## src/rtl/sec_countdown_timer.sv

```systemverilog
// Seconds-resolution countdown timer with a free prescaler, pause and expiry pulse.
// Optional feature: define COUNTDOWN_AUTORELOAD_EN to reload from the last loaded value on expiry.
module sec_countdown_timer #(
  parameter int unsigned TICKS_PER_SEC = 100000000,
  parameter int unsigned WIDTH         = 8
) (
  input  logic             CLK,
  input  logic             RESET,
  input  logic             LOAD,
  input  logic [WIDTH-1:0] LOAD_VAL,
  input  logic             RUN,
  output logic [WIDTH-1:0] SecLeft,
  output logic             RUNNING,
  output logic             TICK,
  output logic             EXPIRED
);

  localparam int unsigned PW = $clog2(TICKS_PER_SEC);
  localparam logic [PW-1:0] PRE_MAX = PW'(TICKS_PER_SEC - 1);

  typedef enum logic [1:0] {IDLE, COUNT, PAUSED, DONE} state_t;

  state_t           state, state_nx;
  logic [PW-1:0]    pre, pre_nx;
  logic [WIDTH-1:0] sec_nx;
  logic             tick_nx, exp_nx;
`ifdef COUNTDOWN_AUTORELOAD_EN
  logic [WIDTH-1:0] reload, reload_nx;
`endif

  always_ff @(posedge CLK) begin
    if (RESET) begin
      state   <= IDLE;
      pre     <= '0;
      SecLeft <= '0;
      TICK    <= 1'b0;
      EXPIRED <= 1'b0;
`ifdef COUNTDOWN_AUTORELOAD_EN
      reload  <= '0;
`endif
    end else begin
      state   <= state_nx;
      pre     <= pre_nx;
      SecLeft <= sec_nx;
      TICK    <= tick_nx;
      EXPIRED <= exp_nx;
`ifdef COUNTDOWN_AUTORELOAD_EN
      reload  <= reload_nx;
`endif
    end
  end

  always_comb begin
    state_nx = state;
    pre_nx   = pre;
    sec_nx   = SecLeft;
    tick_nx  = 1'b0;
    exp_nx   = 1'b0;
`ifdef COUNTDOWN_AUTORELOAD_EN
    reload_nx = reload;
`endif
    if (LOAD) begin
`ifdef COUNTDOWN_AUTORELOAD_EN
      reload_nx = LOAD_VAL;
`endif
      pre_nx = '0;
      if (LOAD_VAL == '0) begin
        sec_nx   = '0;
        state_nx = DONE;
      end else begin
        sec_nx   = LOAD_VAL;
        state_nx = RUN ? COUNT : PAUSED;
      end
    end else begin
      unique case (state)
        // The edge that sees RUN low still advances the prescaler, so a pause
        // of P cycles delays later ticks by exactly P cycles.
        COUNT: begin
          state_nx = RUN ? COUNT : PAUSED;
          if (pre == PRE_MAX) begin
            pre_nx  = '0;
            tick_nx = 1'b1;
            sec_nx  = (SecLeft == '0) ? '0 : SecLeft - WIDTH'(1);
            if (SecLeft == WIDTH'(1)) begin
              exp_nx = 1'b1;
`ifdef COUNTDOWN_AUTORELOAD_EN
              if (reload != '0) sec_nx = reload;
              else              state_nx = DONE;
`else
              state_nx = DONE;
`endif
            end
          end else begin
            pre_nx = pre + PW'(1);
          end
        end
        PAUSED:  if (RUN) state_nx = COUNT;
        default: ;
      endcase
    end
  end

  assign RUNNING = (state == COUNT);

endmodule

```

## config.mk

```make
export PLATFORM = ihp-sg13g2
export DESIGN_NAME = sec_countdown_timer
export DESIGN_NICKNAME = d
export VERILOG_FILES = /design/src/rtl/sec_countdown_timer.sv
export SDC_FILE = /design/constraint.sdc
export NUM_CORES = 1
export LEC_CHECK = 0
export BUFFER_PORTS_ARGS = -buffer_cell sg13g2_buf_2
export CAP_MARGIN = 20
export CORE_ASPECT_RATIO = 1.4
export CORE_UTILIZATION = 63
export DETAILED_ROUTE_END_ITERATION = 8
export PLACE_DENSITY = 0.87
export SLEW_MARGIN = 20
export SYNTH_ARGS = -nofsm -noshare
export SYNTH_HDL_FRONTEND = slang
export SYNTH_SLANG_ARGS = --single-unit
```

## constraint.sdc

```tcl
create_clock -name CLK -period 3.5 [get_ports CLK]
set_clock_uncertainty 0.05 [all_clocks]
set_input_delay 0.525 -clock CLK [delete_from_list [all_inputs] [get_ports CLK]]
set_output_delay 0.525 -clock CLK [all_outputs]
set_load 0.01 [all_outputs]
```

# Yosys cells after proc, flatten, opt, wreduce, memory -nomap -nowiden
# Index checks and enable logic that the tools add are counted.
# totals
inputBits	12
wordCells	39
reg_bits	39
# classes
reduce_logical	10
add_sub_neg	2
eq_ne	5
n_mux	15
bitwise	2
# op_table
operator	count
2-to-1 mux 8 bit	5
adder 27 x 1 -> 27 bit (second input constant)	1
== test 27 bit (second input constant)	1
2-to-1 mux 27 bit	1
zero test 8 bit	2
2-to-1 mux 2 bit	6
== test 8 x 1 -> 1 bit (second input constant)	1
subtractor 8 x 1 -> 8 bit (second input constant)	1
one-hot mux 2 bit (2 select lines)	1
AND reduction 2 bit	2
nonzero test 2 bit	2
OR reduction 4 bit	1
inequality test 3 bit (second input constant)	1
nonzero test 3 bit	1
OR reduction 3 bit	1
== test 2 x 1 -> 1 bit (second input constant)	1
== test 2 bit (second input constant)	1
2-to-1 mux 1 bit	2
inverter 1 bit	2
OR reduction 2 bit	1

# Longest topological paths before layout
# Gate-level depths: netlist (run 1).
# depth
depth_word	5
mapped_depth	7
depth_no_buf	5

# Worst setup path after synthesis (run 1)
# Ideal clock, no wire load.
# synth_timing
path_kind	reg-to-reg
start	register pre[5]
end	register pre[25]
stages_incl_launch_ff	6
arrival_ps	1251
setup_time_ps	128
path_buffers	0
setup_slack_ps	2071
path_cell_list	dfrbpq_1 > nand4_1 > nor4_2 > nand4_1 > or4_1 > o21ai_1
# synth_via
elab_chain_cells	2
word_cells_on_any_way	3
# synth_rtl
item	line	rtl
start: declaration	24	logic [PW-1:0] pre, pre_nx;
start signal: assignment	43	pre <= pre_nx;
adder 27 x 1 -> 27 bit / == test 27 bit (equally long branches)	94, 80	
2-to-1 mux 27 bit *	80	if (pre == PRE_MAX) begin
# Mark *: on every way between the ends. The rest lies on a longest branch, timed or not.
# A chain may end at the register's enable or synchronous reset.

# Worst setup path in the final report (run 1)
# layout_timing
start	register pre[1]
end	register SecLeft[6]
# layout_via
elab_chain_cells	3
# layout_rtl
item	line	rtl
== test 27 bit	80	
nonzero test 2 bit (no source line)	-	
AND reduction 2 bit (no source line)	-	
end signal: assignment	44	SecLeft <= sec_nx;
end: declaration	12	output logic [WIDTH-1:0] SecLeft,
# No other way between the ends.

==> results of run 1 <==
## final timing paths
path / to / start / depth (start not counted) / slack [ps]
max: SecLeft[6]$_SDFFE_PP0P_ / pre[1]$_SDFFE_PP0P_ / 6 / 1790
min: pre[23]$_SDFFE_PP0P_ / pre[23]$_SDFFE_PP0P_ / 2 / 250
min reg2reg: pre[23]$_SDFFE_PP0P_ / pre[23]$_SDFFE_PP0P_ / 2 / 250
max reg2reg: SecLeft[6]$_SDFFE_PP0P_ / pre[1]$_SDFFE_PP0P_ / 6 / 1790
## layout make-up
class	count	share of cell area, %
tie cells	39	6.161
clock inverters	1	0.1185
multi-input cells	191	42.34
flip-flops and latches	39	41.59
clock buffers	9	2.844
repair buffers	31	5.766
inverters	10	1.185
## worst reg2reg max path, stage delays in order (launching register included)
cell and delay [ps]:
dfrbpq_1 220, nand4_1 360, nor2_1 120, nand4_1 290, buf_1 210, or4_1 180, a221oi_1 120
## kinds of logic (layout without fill, tap and decap cells)
kind of cell	count (synthesis)	after routing	share of synthesized area, %
other	1	39	0.1836
buffers and inverters	15	51	2.295
XOR/XNOR	23	23	8.444
AND/OR/NAND/NOR	142	142	34.01
multiplexers	1	1	0.4589
flip-flops	39	39	48.33
AO/OA/AOI/OAI	25	25	6.286
## per-stage QoR
step	area (um2)	total power [mW]	cells	hold slack [ps]	setup slack [ps]
floorplan	4229	0.6496	284	221.0	2071
CTS	4594	0.8572	320	260.7	1789
global placement	4458	0.6673	310	244.3	1877
finish	4594	0.8534	320	254.2	1793
global route	4594	0.8821	320	283.3	1603
detailed placement	4458	0.6685	310	250.8	1806
## routing by layer
metal	global-route usage (%)	up-vias	routed length (um)
Metal1	-	1016	-
Metal2	23.75	869	4044
Metal3	9.861	47	2502
Metal4	0.4673	0	350
Metal5	0	-	0
## where the power goes
part           total, mW  internal [mW]  switching, mW
logic             0.0469         0.0171         0.0297
registers          0.616          0.610        0.00570
clock network      0.191         0.0950         0.0959
total              0.853          0.722          0.131
## Yosys cell counts
cell,instances
buf_1,5
a221oi_1,3
and4_1,7
and3_1,4
a21oi_1,6
nand2_1,14
a22oi_1,1
or2_1,1
tiehi,1
nor4_1,8
nand3_1,16
o21ai_1,14
or4_1,7
and2_1,6
nor3_1,10
inv_1,10
nand4_1,12
nor4_2,1
dfrbpq_1,39
nor2b_1,8
nand2_2,1
or3_2,1
nor2_1,40
xnor2_1,8
xor2_1,15
a21o_1,1
mux2_1,1
or3_1,2
nand2b_1,4
## flip-flops by register name, summed over array words and instances (netlist names)
register,flops
SecLeft,8
pre,27
TICK,1
state,2
EXPIRED,1
==> metrics.yaml, run 1 <==
status: "complete, no violations"
fin_crit_sh_pct: 48.77
wirelength_um: 6896
wire_per_inst_um: 21.55
setup_viol: 0
critPathSlowestCell: "nand4_1"
fp.dieH_um: 128.7
worst_setup_path_start_kind: "flop"
max_freq_mhz: 585.8
num_vias: 1932
slowest_delay_ps: 360
synth_area_um2: 3954
drtPass1Iterations: 4
grt_pass1_wl_um: 11270
cts_tree: "built"
yosysUniqueCellTypes: 29
cts_buffers: 9
path_clk_slew_ps: 40
period_needed_ps: 1707
synth_top_area_share_pct: 48.33
antennaDiodeCount: 0
hold_viol: 0
peakVddDrop_uv: 4631
leakagePower_nw: 106.0
die_x_um: 102.0
synth_area_leaders: "dfrbpq_1, nor2_1, xor2_1, nand3_1, nand4_1"
cts_hold_buf: 0
final_cell_mix: "nor2_1, dfrbpq_1, tiehi"
regArea_um2: 1911
layout-drive-gt1-share_pct: 10.63
synth.largest_area_cell: "dfrbpq_1"
io_pins: 23
antenna_found_initial: 0
worstMarginPinSlew_ps: 454.3
tns_ps: 0
multi_input_area_um2: 1945
ys_ff_latch: 39
powerDensity_nw_per_um2: 185.8
utilization_pct: 76.45
ys.warnings.count: 1
start_util_pct: 65.79
path_class: "reg2reg"
crit_chain: "nand4_1, nor2_1, nand4_1, buf_1, or4_1, a221oi_1"
via_per_inst: 6.038
root_buffer: "buf_4"
rows: 24
avgSynthCellArea_um2: 16.07
drv_fanout: 0
ant_nets: 0
coreArea_um2: 6009
port_buffers: 22
dieArea_um2: 13120
tap_cells: 0
cp.arrival_ps: 1740
rsz0062_at_grt: "no"
htree_num_levels: 3
postSynthCellCount: 246
finalNetCount: 333
yosysSeqAreaShare_pct: 48.33
postCtsSetupBuffers: 0
fillers: 280
clk_path_buf_depth: 2
hold_path_class: "reg2reg"
route.detailed.drc: 0
grt_util_all_layers_pct: 7.923
grt_max_degree: 9
layout_commonest_cell: "nor2_1"
endpoint_kind: "flop"
critPathTopFamily: "simple AND/OR/NAND/NOR gates"
area_growth_pct: 16.20
drt_iter0_drc: 98
grt_pass1_vias: 1922
clock_latency_ps: 220
cp_common_cell: "nand4_1"
critical_path.max_fanout: 8
place.gp.congestion: 0.4718
grt-ovfl-total: 0
worst_ep_required_time_ps: 3530
cts-resized-gates: 0
crit_buf_inv: 1
cts.sink_count: 39
cap_violations: 0
slew_headroom_pct: 81.88
slew_violations: 0
dp_hpwl_um: 5404
Note: power is estimated with default switching activity, not from simulation.
==> inputs of run 2 (changes only) <==
--- a/config.mk
+++ b/config.mk
@@ -8,9 +8,9 @@
 export BUFFER_PORTS_ARGS = -buffer_cell sg13g2_buf_2
 export CAP_MARGIN = 20
 export CORE_ASPECT_RATIO = 1.4
-export CORE_UTILIZATION = 63
+export CORE_UTILIZATION = 53
 export DETAILED_ROUTE_END_ITERATION = 8
-export PLACE_DENSITY = 0.87
+export PLACE_DENSITY = 0.77
 export SLEW_MARGIN = 20
 export SYNTH_ARGS = -nofsm -noshare
 export SYNTH_HDL_FRONTEND = slang
==> constraint.sdc (replaced) <==
create_clock -name CLK -period 1.57 [get_ports CLK]
set_clock_uncertainty 0.05 [all_clocks]
set_input_delay 0.2355 -clock CLK [delete_from_list [all_inputs] [get_ports CLK]]
set_output_delay 0.2355 -clock CLK [all_outputs]
set_load 0.01 [all_outputs]
==> run 2 against run 1 <==
Against the previous run:
- clock power up 130%
- sequential share of layout area decreased by 1.0 points
- critical path type unchanged
- clock-buffer cell count unchanged
- wire length up 0.17%
- sequential cell count unchanged
- combinational power up 130%
- power up 120%
- first-iteration DRC count shrank 6.1%
- largest power group unchanged
==> metrics.yaml, run 2 (same netlist as run 1, synthesis figures left out) <==
root_buffer: "buf_4"
place.gp.congestion: 0.4355  # -7.7%
ant_nets: 0  # unchanged
max_freq_mhz: 691.9  # +18%
worstHoldPathCells: 2  # unchanged
finalNetCount: 348  # +4.5%
status: "complete, no violations"
largestRegisters: "pre (27), SecLeft (8), state (2)"
worstMarginPinSlew_ps: 261.7  # -192.7 ps
leakagePower_nw: 166.0  # +57%
antenna_found_initial: 0  # unchanged
peakVddDrop_uv: 4031  # -13%
cp.arrival_ps: 1510  # -230 ps
hold_viol: 0  # unchanged
hold_path_class: "in2reg"
wl_metal3_um: 2661  # +6.4%
total_power_mw: 1.909  # +120%
critical_path.max_fanout: 6  # -2
dp_hpwl_um: 5417  # +0.25%
final_cell_mix: "nor2_1, dfrbpq_1, tiehi"
cts_buffers: 9  # unchanged
period_needed_ps: 1445  # -261.9 ps
tap_cells: 0  # unchanged
cts.sink_count: 39  # unchanged
cap_violations: 0  # unchanged
drv_fanout: 0  # unchanged
port_buffers: 22  # unchanged
reg2regPathDepth: 8  # +2
cts_tree: "built"
dieArea_um2: 14820  # +13%
drt_iter0_drc: 92  # -6.1%
slew_violations: 0  # unchanged
route.detailed.drc: 0  # unchanged
wirelength_um: 6908  # +0.17%
postCtsSetupBuffers: 0  # unchanged
wl_metal4_um: 256  # -27%
grt_util_all_layers_pct: 7.025  # -0.90 points
area_growth_pct: 19.14
setup_viol: 0  # unchanged
grt_pass1_vias: 1924  # +0.10%
wire_per_inst_um: 20.62  # -4.3%
io_pins: 23  # unchanged
fp.dieH_um: 137.2  # +6.6%
path_class: "reg2reg"
worst_ep_required_time_ps: 1630  # -1900 ps
wl_metal2_um: 3990  # -1.3%
clk_path_buf_depth: 2  # unchanged
largest_reg_flops: 27  # unchanged
worst_setup_path_start_kind: "flop"
grt_max_degree: 9  # unchanged
endpoint_kind: "flop"
grt_pass1_wl_um: 11490  # +2.0%
cts-resized-gates: 0  # unchanged
die_x_um: 108.0  # +5.9%
layout-drive-gt1-share_pct: 10.45  # -0.18 points
via_per_inst: 5.946  # -1.5%
cts_hold_buf: 0  # unchanged
num_vias: 1992  # +3.1%
coreArea_um2: 7123  # +19%
drtPass1Iterations: 4  # unchanged
slew_headroom_pct: 89.56  # +7.7 points
htree_num_levels: 3  # unchanged
largest_register: "pre"
path_clk_slew_ps: 40  # about the same
grt-ovfl-total: 0  # unchanged
powerDensity_nw_per_um2: 405.2  # +120%
layout_commonest_cell: "nor2_1"
antennaDiodeCount: 0  # unchanged
clock_latency_ps: 230  # about the same
fin_crit_sh_pct: 92.05  # +43 points
rows: 26  # +8.3%
fin_worst_hold_slack_ps: 136.5  # -117.7 ps
start_util_pct: 55.50  # -10 points
run 2: cell types whose count changed in the layout (fill, tap and decap cells not counted), sizes merged:
cell  change
buf      +15
run 2: final cells by class:
| cell class | instances | area, um2 |
|---|---|---|
| Fill cell | 380 | 2413 |
| Sequential cell | 39 | 1911 |
| Clock buffer | 9 | 130.6 |
| Inverter | 10 | 54.43 |
| Clock inverter | 1 | 5.443 |
| Timing Repair Buffer | 46 | 381.0 |
| Tie cell | 39 | 283.0 |
| Multi-Input combinational cell | 191 | 1945 |
run 2: report_power, final:
| group | total, mW | internal, mW | switching [mW] |
|---|---|---|---|
| Sequential | 1.37 | 1.36 | 0.0128 |
| Combinational | 0.106 | 0.0398 | 0.0666 |
| Clock | 0.430 | 0.212 | 0.218 |
| Total | 1.91 | 1.61 | 0.297 |
run 2: worst paths after layout:
check	start	to	slack [ps]
min	RESET	SecLeft[3]$_SDFFE_PP0P_	140
max reg2reg	pre[0]$_SDFFE_PP0P_	pre[18]$_SDFFE_PP0P_	120
min reg2reg	pre[23]$_SDFFE_PP0P_	pre[23]$_SDFFE_PP0P_	260
max	pre[0]$_SDFFE_PP0P_	pre[18]$_SDFFE_PP0P_	120
run 2: metrics by stage:
| stage | TNS, ps | cells | setup slack [ps] | utilization [%] | area [um2] |
|---|---|---|---|---|---|
| 3_5_place_dp | 0 | 323 | 119.4 | 63.91 | 4552 |
| 3_3_place_gp | 0 | 323 | 163.8 | 63.91 | 4552 |
| 2_1_floorplan | 0 | 284 | 141.4 | - | 4229 |
| 6_report | 0 | 335 | 124.8 | 66.12 | 4710 |
| 5_1_grt | -9.800 | 335 | -9.800 | 66.12 | 4710 |
| 4_1_cts | 0 | 333 | 84.94 | 65.82 | 4688 |
run 2: critical path, cell delays in order (launching register included):
cell and delay [ps]:
dfrbpq_1 230, nand4_1 150, buf_4 120, nor4_2 160, buf_1 170, buf_1 130, nand4_1 140, xor2_1 130
nor2_1 60
run 2: routing by layer:
| layer | share of wire [%] | vias to the layer above | global-route usage, % |
|---|---|---|---|
| Metal1 | - | 1050 | - |
| Metal2 | 58 | 897 | 18.94 |
| Metal3 | 39 | 45 | 9.779 |
| Metal4 | 3.7 | 0 | 0.1535 |
| Metal5 | 0 | - | 0 |
